$ cat config.mk
export PLATFORM = asap7
export DESIGN_NAME = trig_distributor
export DESIGN_NICKNAME = d
export VERILOG_FILES = /design/src/rtl/trig_distributor.sv
export SDC_FILE = /design/constraint.sdc
export NUM_CORES = 1
export LEC_CHECK = 0
export BUFFER_PORTS_ARGS = -buffer_cell BUFx2_ASAP7_75t_R
export CELL_PAD_IN_SITES_DETAIL_PLACEMENT = 0
export CELL_PAD_IN_SITES_GLOBAL_PLACEMENT = 2
export CORE_MARGIN = 0.5
export CORE_UTILIZATION = 40
export CORNER = BC
export CTS_CLUSTER_DIAMETER = 10
export DETAILED_ROUTE_END_ITERATION = 6
export PLACE_DENSITY_LB_ADDON = 0.3
export SYNTH_ARGS = -nofsm -noshare
export SYNTH_HDL_FRONTEND = slang
export SYNTH_SLANG_ARGS = --single-unit
$ cat constraint.sdc
# times in ps, capacitances in fF
create_clock -name CLK -period 925 [get_ports CLK]
set_clock_uncertainty 5 [all_clocks]
set_input_delay 185 -clock CLK [delete_from_list [all_inputs] [get_ports CLK]]
set_output_delay 185 -clock CLK [all_outputs]
set_load 1 [all_outputs]
$ cat src/rtl/trig_distributor.sv
// N-channel trigger fan-out: masked TRG pulses, synchronised ACK collection, timeout, veto hold.
// Optional per-channel miss counters are built when TRG_MISS_CNT_EN is defined.
module trig_distributor #(
  parameter int unsigned N_CH      = 12,
  parameter int unsigned MIN_W     = 4,
  parameter int unsigned TO_W      = 20,
  parameter int unsigned PULSE_LEN = 3,
  parameter int unsigned STAT_W    = 32
) (
  input  logic                CLK,
  input  logic                RESET_N,
  input  logic [N_CH-1:0]     TRG_MASK,
  input  logic [MIN_W-1:0]    MIN_SCRODS_REQUIRED,
  input  logic [TO_W-1:0]     ACK_TIMEOUT,
  input  logic                TRG_SOFT,
  input  logic                TRG_EXT,
  input  logic                TRG_NEEDS_VETO,
  input  logic                TRG_FLOW_CTL_EN,
  input  logic                TRG_VETO_RESET,
  input  logic [N_CH-1:0]     ACK,
  output logic [N_CH-1:0]     TRG,
  output logic                BUSY,
  output logic [STAT_W-1:0]   TRG_COUNT,
  output logic [STAT_W-1:0]   TIMEOUT_COUNT,
  output logic [STAT_W-1:0]   DROP_COUNT,
  output logic [N_CH-1:0]     LAST_ACK_MASK,
  output logic [N_CH*8-1:0]   MISS_CNT
);

  localparam int unsigned PW = (PULSE_LEN > 1) ? $clog2(PULSE_LEN) : 1;

  typedef enum logic [1:0] {StIdle, StFire, StWaitAck, StVeto} state_e;

  state_e              state_q, state_d;
  logic [N_CH-1:0]     ack_meta_q, ack_sync_q, ack_prev_q;
  logic                soft_q;
  logic [N_CH-1:0]     mask_l_q, mask_l_d;
  logic [N_CH-1:0]     ack_seen_q, ack_seen_d;
  logic [PW-1:0]       pulse_cnt_q, pulse_cnt_d;
  logic [TO_W-1:0]     to_cnt_q, to_cnt_d;
  logic [N_CH-1:0]     trg_q, trg_d;
  logic                busy_q, busy_d;
  logic [STAT_W-1:0]   trg_cnt_q, trg_cnt_d;
  logic [STAT_W-1:0]   to_count_q, to_count_d;
  logic [STAT_W-1:0]   drop_q, drop_d;
  logic [N_CH-1:0]     last_ack_q, last_ack_d;

  logic                req;
  logic [N_CH-1:0]     ack_edge;
  logic [N_CH-1:0]     ack_seen_upd;
  logic                done;
  logic                timeout;

  function automatic int unsigned popcount(input logic [N_CH-1:0] v);
    int unsigned c;
    c = 0;
    for (int i = 0; i < int'(N_CH); i++) c += 32'(v[i]);
    return c;
  endfunction

  assign req          = TRG_EXT | (TRG_SOFT & ~soft_q);
  assign ack_edge     = ack_sync_q & ~ack_prev_q;
  // Include ACK edges arriving this cycle so an exit never loses a same-cycle ACK.
  assign ack_seen_upd = ack_seen_q | (ack_edge & mask_l_q);
  assign done         = popcount(ack_seen_upd) >= 32'(MIN_SCRODS_REQUIRED);
  assign timeout      = (to_cnt_q == ACK_TIMEOUT);

  always_comb begin
    state_d     = state_q;
    mask_l_d    = mask_l_q;
    ack_seen_d  = ack_seen_q;
    pulse_cnt_d = pulse_cnt_q;
    to_cnt_d    = to_cnt_q;
    trg_d       = trg_q;
    trg_cnt_d   = trg_cnt_q;
    to_count_d  = to_count_q;
    drop_d      = drop_q;
    last_ack_d  = last_ack_q;

    if (req && (state_q != StIdle)) drop_d = drop_q + STAT_W'(1);

    unique case (state_q)
      StIdle: begin
        if (req && (TRG_MASK != '0)) begin
          mask_l_d    = TRG_MASK;
          ack_seen_d  = '0;
          trg_d       = TRG_MASK;
          trg_cnt_d   = trg_cnt_q + STAT_W'(1);
          pulse_cnt_d = '0;
          state_d     = StFire;
        end
      end
      StFire: begin
        ack_seen_d = ack_seen_upd;
        if (pulse_cnt_q == PW'(PULSE_LEN - 1)) begin
          trg_d    = '0;
          to_cnt_d = '0;
          state_d  = StWaitAck;
        end else begin
          pulse_cnt_d = pulse_cnt_q + PW'(1);
        end
      end
      StWaitAck: begin
        ack_seen_d = ack_seen_upd;
        if (done || timeout) begin
          last_ack_d = ack_seen_upd;
          if (!done) to_count_d = to_count_q + STAT_W'(1);
          state_d = (TRG_NEEDS_VETO && TRG_FLOW_CTL_EN) ? StVeto : StIdle;
        end else begin
          to_cnt_d = to_cnt_q + TO_W'(1);
        end
      end
      StVeto: begin
        if (!TRG_FLOW_CTL_EN || TRG_VETO_RESET) state_d = StIdle;
      end
      default: state_d = StIdle;
    endcase

    busy_d = (state_d != StIdle);
  end

  always_ff @(posedge CLK or negedge RESET_N) begin
    if (!RESET_N) begin
      state_q     <= StIdle;
      ack_meta_q  <= '0;
      ack_sync_q  <= '0;
      ack_prev_q  <= '0;
      soft_q      <= 1'b0;
      mask_l_q    <= '0;
      ack_seen_q  <= '0;
      pulse_cnt_q <= '0;
      to_cnt_q    <= '0;
      trg_q       <= '0;
      busy_q      <= 1'b0;
      trg_cnt_q   <= '0;
      to_count_q  <= '0;
      drop_q      <= '0;
      last_ack_q  <= '0;
    end else begin
      state_q     <= state_d;
      ack_meta_q  <= ACK;
      ack_sync_q  <= ack_meta_q;
      ack_prev_q  <= ack_sync_q;
      soft_q      <= TRG_SOFT;
      mask_l_q    <= mask_l_d;
      ack_seen_q  <= ack_seen_d;
      pulse_cnt_q <= pulse_cnt_d;
      to_cnt_q    <= to_cnt_d;
      trg_q       <= trg_d;
      busy_q      <= busy_d;
      trg_cnt_q   <= trg_cnt_d;
      to_count_q  <= to_count_d;
      drop_q      <= drop_d;
      last_ack_q  <= last_ack_d;
    end
  end

  assign TRG           = trg_q;
  assign BUSY          = busy_q;
  assign TRG_COUNT     = trg_cnt_q;
  assign TIMEOUT_COUNT = to_count_q;
  assign DROP_COUNT    = drop_q;
  assign LAST_ACK_MASK = last_ack_q;

`ifdef TRG_MISS_CNT_EN
  logic [N_CH*8-1:0] miss_q, miss_d;
  logic              exit_wait;

  assign exit_wait = (state_q == StWaitAck) && (done || timeout);

  always_comb begin
    miss_d = miss_q;
    if (exit_wait) begin
      for (int i = 0; i < int'(N_CH); i++) begin
        if (mask_l_q[i] && !ack_seen_upd[i] && (miss_q[8*i +: 8] != 8'hFF)) begin
          miss_d[8*i +: 8] = miss_q[8*i +: 8] + 8'd1;
        end
      end
    end
  end

  always_ff @(posedge CLK or negedge RESET_N) begin
    if (!RESET_N) miss_q <= '0;
    else          miss_q <= miss_d;
  end

  assign MISS_CNT = miss_q;
`else
  assign MISS_CNT = '0;
`endif

endmodule
* Word-level counts from Yosys, hierarchy flattened
Cells that the tools add are included.
** Storage, ports and cells
- Bits in registers :: 206
- Input bits :: 55
** Operators by class
- $add $sub $neg :: 16
- Magnitude comparators :: 1
- Equal/unequal tests :: 9
- Muxes and demuxes :: 17
- Bitwise gates (word level) :: 8
- Reductions and logical operators :: 21
** Operators by type and width (count)
- 32-bit by 1-bit adder with 32-bit output, second input constant :: 3
- 12-bit one-hot mux with 2 select lines :: 2
- 20-bit 2-to-1 mux :: 2
- 20-bit one-hot mux with 2 select lines :: 1
- 12-bit 2-to-1 mux :: 3
- 12-bit AND :: 2
- 20-bit by 1-bit adder with 20-bit output, second input constant :: 1
- 20-bit equality test :: 1
- 2-bit 2-to-1 mux :: 7
- 11-bit by 1-bit adder with 12-bit output :: 1
- 12-bit by 4-bit >= comparator with 1-bit output :: 1
- 12-bit inverter :: 1
- 12-bit bitwise OR :: 1
- 3-bit AND reduction :: 4
- 12-bit nonzero test :: 1
- 10-bit by 1-bit adder with 11-bit output :: 1
- 9-bit by 1-bit adder with 10-bit output :: 1
- 2-bit nonzero test :: 5
- 8-bit by 1-bit adder with 9-bit output :: 1
- 7-bit by 1-bit adder with 8-bit output :: 1
- 2-bit inequality test, second input constant :: 4
- 2-bit one-hot mux with 4 select lines :: 1
- 6-bit by 1-bit adder with 7-bit output :: 1
- 5-bit by 1-bit adder with 6-bit output :: 1
- 17 further kinds :: 25

* Logic depth before layout (Yosys ltp)
Gate-level depths: netlist of the first run.
- Depth after elaboration :: 20
- Mapped depth :: 24
- Gate-level depth less buffers :: 23

* Least setup slack after synthesis of the first run
No wires, ideal clock.
- Path type :: reg-to-reg
- From :: register ack_sync_q[1]
- To :: register last_ack_q[10], in the netlist LAST_ACK_MASK[10]
- Arrival :: 591.1 ps
- Data required time :: 905.3 ps
- Path slack :: 314.2 ps
- Stages on the path, launching flop included :: 25
- Clock period less this slack :: 610.8 ps
- Cell sequence :: DFFASRHQNx1 -> INVx1 -> NAND2x1 -> OA21x2 -> INVx1 -> FAx1 -> INVx1 -> FAx1 -> INVx1 -> FAx1 -> INVx1 -> FAx1 -> INVx1 -> AO32x1 -> INVx1 -> FAx1 -> XNOR2x2 -> NOR3x1 -> OR3x1 -> AND3x1 -> AND2x2 -> AOI211x1 -> BUFx2 -> NAND2x1 -> OA21x2
** On the way
- Longest elaborated chain between the ends :: 17
** RTL lines
- start: declaration :: RTL line 35 : logic [N_CH-1:0] ack_meta_q, ack_sync_q, ack_prev_q;
- start signal: assignment :: RTL line 142 : ack_sync_q <= ack_meta_q;
- 12-bit AND :: RTL line 62 : assign ack_edge = ack_sync_q & ~ack_prev_q;
- 12-bit AND :: RTL line 64 : assign ack_seen_upd = ack_seen_q | (ack_edge & mask_l_q);
- 12-bit bitwise OR :: RTL line 64
- named net ack_seen_upd[1] :: RTL line 50 : logic [N_CH-1:0] ack_seen_upd;
- 1-bit by 1-bit adder with 2-bit output :: RTL line 57 : for (int i = 0; i < int'(N_CH); i++) c += 32'(v[i]);
- 2-bit by 1-bit adder with 3-bit output :: RTL line 57
- 3-bit by 1-bit adder with 4-bit output :: RTL line 57
- 4-bit by 1-bit adder with 5-bit output :: RTL line 57
- [... 2 more ...]
- 7-bit by 1-bit adder with 8-bit output :: RTL line 57
- 8-bit by 1-bit adder with 9-bit output :: RTL line 57
- 9-bit by 1-bit adder with 10-bit output :: RTL line 57
- 10-bit by 1-bit adder with 11-bit output :: RTL line 57
- 11-bit by 1-bit adder with 12-bit output :: RTL line 57
- 12-bit by 4-bit >= comparator with 1-bit output :: RTL line 65 : assign done = popcount(ack_seen_upd) >= 32'(MIN_SCRODS_REQUIRED);
- 1-bit logical OR :: RTL line 105 : if (done || timeout) begin
- 2-bit AND reduction (no line)
- end signal: assignment :: RTL line 154 : last_ack_q <= last_ack_d;
- end: declaration :: RTL line 46 : logic [N_CH-1:0] last_ack_q, last_ack_d;
The timed path passes the listed nets, and every way through them passes these cells.
A chain may end at the register's enable or synchronous reset.

* Worst setup path after layout of the first run
- From :: register ack_sync_q[0]
- To :: register last_ack_q[2], in the netlist LAST_ACK_MASK[2]
The elaborated chain is that of the path after synthesis.

==> run_results.csv, run 1 <==
group,metric,value,unit
clocking,cts.sinks,206,
timing,hold_violations,0,
cells_and_area,nets,1463,
timing,setup_viol,0,
timing,drv_slew,0,
worst_setup_path,crit_type,"reg2reg",
synthesis,yosysSeqAreaShare,0.511,
worst_setup_path,critical_path_required,977,ps
synthesis,synth_cell_types,35,
routing,wl_per_cell,1.86,µm
cells_and_area,diodes,0,
clocking,cts_buffers,25,
die,design.core.area,379,µm²
worst_setup_path,cp.arrival,774,ps
placed_design,gp_congestion,0.544,
timing,hold_ws,24.0,ps
synthesis,synth_comb_area_leader,"simple AND/OR/NAND/NOR gates",
clocking,ctsHoldBuffers,0,
cells_and_area,fin_area,181,µm²
grt,grt_pass1_wl,4660,µm
clocking,postCtsSetupBuffers,0,
clocking,clock_latency,72,ps
timing,max_freq,1380,MHz
run,drv_cap,0,
routing,first_iter_violations,247,
cells_and_area,final_util,0.478,
timing,worst_pin_slew,294,ps
synthesis,synth_seq_cells,206,
clocking,clkTransAtPathRegs,12,ps
synthesis,synth_xor_area_frac,0.106,
die,die_h,20.5,µm
grt,grt_pass1_vias,9281,
worst_setup_path,cp_slowest_cell,"AOI211x1",
synthesis,synth-adder-area-share,0.00935,
clocking,clk_path_buf_depth,3,
grt,grt.total_usage,0.0828,
worst_setup_path,worst_setup_path_end_kind,"flop",
status,status,"finished clean",
routing,vias,9908,
worst_setup_path,crit_family,"adder cells",
worst_setup_path,max_stage_delay,106,ps
grt,grt_max_degree,88,
worst_setup_path,cp_max_fo,25,
die,ioPinCount,272,
die,dieArea,422,µm²
worst_setup_path,start_kind,"flop",
timing,period_share,0.781,
cells_and_area,final_cell_count_no_fill,1563,
routing,ant_nets,0,
cells_and_area,mostFrequentLayoutCells,"DFFASRHQNx1 (206), TIEHIx1 (206), INVx1 (184)",
pwr,fin_total_pwr,1.31,mW
die,initial_core_util,0.403,
synthesis,synthSimpleGateAreaFrac,0.157,
timing,period_needed,723,ps
placed_design,placedCellCount,1518,
pwr,power-per-cell-area,7220,nW/µm²
placed_design,numPortBuffers,175,
die,placementRows,72,
clocking,cts_resized,0,
worst_setup_path,crit_top_cell,"INVx1",
synthesis,synth_area,153,µm²
worst_setup_path,crit_path_cell_trace,"INVx1, NAND2x1, OA21x2, INVx1, FAx1, INVx1, FAx1, INVx1, FAx1, INVx1, FAx1, INVx1, AO32x1, INVx1, FAx1, XNOR2x2, NOR3x1, OR3x1, AND3x1, AND2x2, AOI211x1, NAND3x1, OA21x2",
synthesis,synth-compound-area-share,0.106,
synthesis,synth_flop_cell,"DFFASRHQNx1",
synthesis,synth.avg_cell_area,0.150,µm²
grt,overflow,0,
routing,vias_per_cell,6.34,
timing,finalSetupTns,0,ps
cells_and_area,area_delta_synth_final,18.5,%
placed_design,pre_cts_ws,201,ps
placed_design,hpwl,2150,µm
clocking,htree_levels,1,
routing,drt_wl_total,2910,µm
pwr,irDropWorstVdd,4.06,mV
clocking,cts_tree,"done",
routing,drt_first_pass_iters,4,
worst_setup_path,worst-path-buf-inv,7,
synthesis,synthCells,1016,
timing,slew_headroom,0.0811,
cells_and_area,drive_gt1_frac,0.298,
die,dieWidth,20.5,µm
routing,remaining_drc_errors,0,
pwr,leakage,87.7,nW
timing,fin_ws,202,ps
synthesis,synth_warnings,1,
clocking,cts-root-buf,"BUFx4",
synthesis,synth_async_sr_flop_share,1.00,
timing,rsz0062_at_grt,"false",
worst_hold_path,hold_class,"reg2reg",
placed_design,placed_area,174,µm²
## per-layer routing
layer | wire, µm | share of wire | global-route usage
M6 | 0 | 0 | 0
M7 | 0 | 0 | 0
M2 | 1200 | 0.41 | 0.205
M3 | 1310 | 0.45 | 0.151
M5 | 132 | 0.045 | 0.0268
M4 | 276 | 0.095 | 0.0291
## cell families after synthesis
logic type | Yosys count
other | 2
AOI/OAI and AO/OA | 141
and+or+nand+nor | 256
buffers and inverters | 303
DFF | 206
adders and majority gates | 7
xor gates and xnor gates | 101
## worst paths after layout
| path | to | depth (start not counted) | from | slack [ps] |
|---|---|---|---|---|
| min in group asynchronous | LAST_ACK_MASK[7] | 1 | RESET_N | 118 |
| max in group asynchronous | soft_q | 2 | RESET_N | 670 |
| hold reg to reg | ack_sync_q[10] | 1 | ack_meta_q[10] | 24 |
| hold / removal | ack_sync_q[10] | 1 | ack_meta_q[10] | 24 |
| setup reg to reg | LAST_ACK_MASK[2] | 23 | ack_sync_q[0] | 202 |
| setup / recovery | LAST_ACK_MASK[2] | 23 | ack_sync_q[0] | 202 |
## layout make-up
cell class,count,area [µm²]
inverter,184,8.05
clock inverter,1,0.102
tap,144,4.20
tie,302,13.2
fill,2049,198
sequential,206,78.1
multi-input combinational,505,57.8
timing repair buffer,177,13.0
clock buffer,44,6.56
## power by group
| group | internal (mW) | leakage [nW] | switching [mW] | total [mW] |
|---|---|---|---|---|
| Combinational | 0.285 | 58.5 | 0.325 | 0.610 |
| Sequential | 0.353 | 23.6 | 0.0465 | 0.400 |
| Clock | 0.176 | 5.57 | 0.120 | 0.296 |
| Total | 0.815 | 87.7 | 0.492 | 1.31 |
## Yosys cell counts (3+ instances only)
master       count  area, µm²
DFFASRHQNx1    206       78.1
INVx1          184       8.05
BUFx2          118       8.60
XNOR2x2         90       14.4
OR3x1           50       4.37
OR4x1           36       3.67
OA21x2          34       3.47
NAND2x1         32       2.80
NOR2x1          32       2.80
AO21x1          30       2.62
AND2x2          29       2.54
OAI21x1         29       3.38
AND3x1          22       1.92
OR2x2           20       1.75
AO32x1          13       1.52
OAI22x1         13       1.90
OR5x1           13       1.52
OA211x2         12       1.40
AND4x1          10       1.02
XOR2x2          10       1.60
FAx1             7       1.43
AND5x1           6      0.700
NOR3x1           3      0.481
## sequential cells by signal, summed over array words and instances, names as in the netlist
register / cells
ack_sync_q: 12
BUSY: 1
soft_q: 1
TRG_COUNT: 32
pulse_cnt_q: 2
mask_l_q: 12
ack_prev_q: 12
ack_seen_q: 12
TRG: 12
to_cnt_q: 20
state_q: 2
DROP_COUNT: 32
ack_meta_q: 12
LAST_ACK_MASK: 12
TIMEOUT_COUNT: 32
No activity file was read; power rests on OpenSTA's default activity.
==> inputs of run 2 (changes only) <==
--- a/config.mk
+++ b/config.mk
@@ -9,7 +9,7 @@
 export CELL_PAD_IN_SITES_DETAIL_PLACEMENT = 0
 export CELL_PAD_IN_SITES_GLOBAL_PLACEMENT = 2
 export CORE_MARGIN = 0.5
-export CORE_UTILIZATION = 40
+export CORE_UTILIZATION = 37
 export CORNER = BC
 export CTS_CLUSTER_DIAMETER = 10
 export DETAILED_ROUTE_END_ITERATION = 6
==> constraint.sdc (replaced) <==
# times in ps, capacitances in fF
create_clock -name CLK -period 740 [get_ports CLK]
set_clock_uncertainty 5 [all_clocks]
set_input_delay 148 -clock CLK [delete_from_list [all_inputs] [get_ports CLK]]
set_output_delay 148 -clock CLK [all_outputs]
set_load 1 [all_outputs]
==> run_results.csv, run 2 (synthesized netlist as in run 1, its figures left out) <==
group,metric,value,unit
timing,rsz0062_at_grt,"false",
cells_and_area,diodes,0,
routing,remaining_drc_errors,0,
timing,drv_slew,0,
clocking,cts_tree,"done",
clocking,cts_resized,0,
clocking,clk_path_buf_depth,3,
worst_setup_path,worst_setup_path_end_kind,"flop",
cells_and_area,area_delta_synth_final,18.4,%
grt,grt.total_usage,0.0779,
placed_design,numPortBuffers,175,
routing,wl_m4,283,µm
worst_setup_path,cp_max_fo,23,
worst_setup_path,rrSetupSlack,52,ps
clocking,postCtsSetupBuffers,0,
pwr,internal_power,1.01,mW
worst_setup_path,critical_path_required,791,ps
timing,hold_violations,0,
routing,drt-m2-wl,1230,µm
routing,vias_per_cell,6.30,
cells_and_area,fin_area,181,µm²
placed_design,gp_congestion,0.539,
pwr,switching_share,0.377,
timing,period_needed,688,ps
die,dieWidth,21.3,µm
clocking,clock_latency,72,ps
pwr,power_frac_clock,0.221,
die,initial_core_util,0.373,
timing,worst_pin_slew,254,ps
routing,wl_m3,1340,µm
run,drv_cap,0,
pwr,irDropWorstVdd,6.01,mV
status,status,"finished clean",
pwr,comb_power_share,0.471,
placed_design,hpwl,2180,µm
grt,overflow,0,
routing,wl_per_cell,1.90,µm
timing,setup_viol,0,
pwr,seqPwrFrac,0.309,
routing,ant_nets,0,
clocking,cts_buffers,25,
routing,vias,9869,
placed_design,placed_area,175,µm²
clocking,ctsHoldBuffers,0,
timing,slew_headroom,0.208,
grt,grt_pass1_vias,9177,
cells_and_area,nets,1464,
routing,drt_first_pass_iters,4,
grt,use_m4,0.0271,
clocking,cts.sinks,206,
die,dieArea,455,µm²
worst_setup_path,crit_type,"reg2reg",
die,design.core.area,410,µm²
timing,period_share,0.930,
clocking,cts-root-buf,"BUFx4",
worst_setup_path,cp.arrival,739,ps
die,placementRows,75,
die,die_h,21.3,µm
grt,grt_pass1_wl,4670,µm
routing,drt_wl_total,2970,µm
worst_hold_path,hold_class,"reg2reg",
routing,first_iter_violations,213,
worst_setup_path,crit_path_cell_trace,"INVx1, NAND2x1, OA21x2, INVx1, FAx1, INVx1, FAx1, INVx1, FAx1, INVx1, FAx1, INVx1, AO32x1, INVx1, FAx1, XNOR2x2, OA21x2, OR3x1, AND3x1, OA21x2, OAI21x1, BUFx3, AO21x1, OA211x2",
cells_and_area,mostFrequentLayoutCells,"DFFASRHQNx1 (206), TIEHIx1 (206), INVx1 (184)",
cells_and_area,fillers,2197,
timing,max_freq,1450,MHz
grt,gr-usage-m3,0.144,
cells_and_area,drive_gt1_frac,0.297,
grt,gr-usage-m2,0.193,
pwr,power-per-cell-area,8930,nW/µm²
grt,grt_max_degree,119,
clocking,htree_levels,1,
worst_setup_path,crit_top_cell,"INVx1",
die,ioPinCount,272,
grt,busiest_layer,"M2",
pwr,power_switching,609,µW
timing,finalSetupTns,0,ps
worst_setup_path,start_kind,"flop",
worst_setup_path,max_stage_delay,77,ps
pwr,leakage,87.6,nW
clocking,clkTransAtPathRegs,12,ps
worst_setup_path,cp_slowest_cell,"FAx1",
## run 2: cell count changes in the layout (fill, tap and decap cells not counted)
cell | before | now
BUFx2 | 183 | 181
BUFx6f | 0 | 1
BUFx8 | 32 | 31
INVx5 | 1 | 0
## run 2: through the flow
step	hold WS, ps	total power [mW]	std cells	setup WS [ps]	utilization
floorplan	25.8	1.17	1316	129	-
global placement	25.8	1.27	1525	64.9	0.426
detailed placement	26.1	1.27	1525	55.9	0.426
CTS	25.7	1.63	1566	52.0	0.441
global route	27.1	1.69	1566	23.9	0.441
finish	25.8	1.62	1566	52.1	0.441
## run 2: critical path: cells and delay by family, from the launching register on
family                   cells  cell delay, ps
adder cells (fa/ha/maj)      5             222
AO/OA/AOI/OAI                7             189
buffers and inverters        8             132
AND/OR/NAND/NOR              3              47
flip-flops                   1              39
XOR/XNOR                     1              30
## run 2: layout make-up
| class | count | area, µm² | area share |
|---|---|---|---|
| Clock buffer | 41 | 6.24 | 0.0345 |
| Timing Repair Buffer | 178 | 13.1 | 0.0725 |
| Tap cell | 150 | 4.37 | 0.0242 |
| Tie cell | 302 | 13.2 | 0.0730 |
| Sequential cell | 206 | 78.1 | 0.432 |
| Multi-Input combinational cell | 505 | 57.8 | 0.320 |
| Inverter | 184 | 8.05 | 0.0445 |
## run 2: power groups by stage
stage	clock network [mW]	logic, mW	registers (mW)
6_report	0.357	0.760	0.499
5_1_grt	0.379	0.802	0.504
4_1_cts	0.365	0.765	0.499
3_5_place_dp	0	0.764	0.506
3_3_place_gp	0	0.759	0.506
2_1_floorplan	0	0.671	0.495
## run 2: final timing paths
kind | startpoint | to | depth (start not counted)
worst max-delay path | ack_sync_q[1] | to_cnt_q[13] | 24
worst min-delay path | ack_sync_q[7] | ack_prev_q[7] | 1
worst max register to register | ack_sync_q[1] | to_cnt_q[13] | 24
worst min register to register | ack_sync_q[7] | ack_prev_q[7] | 1
max in group asynchronous | RESET_N | mask_l_q[0] | 2
min in group asynchronous | RESET_N | LAST_ACK_MASK[7] | 1
## run 2: routing by layer
layer  up-vias  share of wire
M1        3636              -
M2        5457           0.41
M3         585           0.45
M4         191          0.095
M5           0          0.041
M6           0              0
M7           -              0
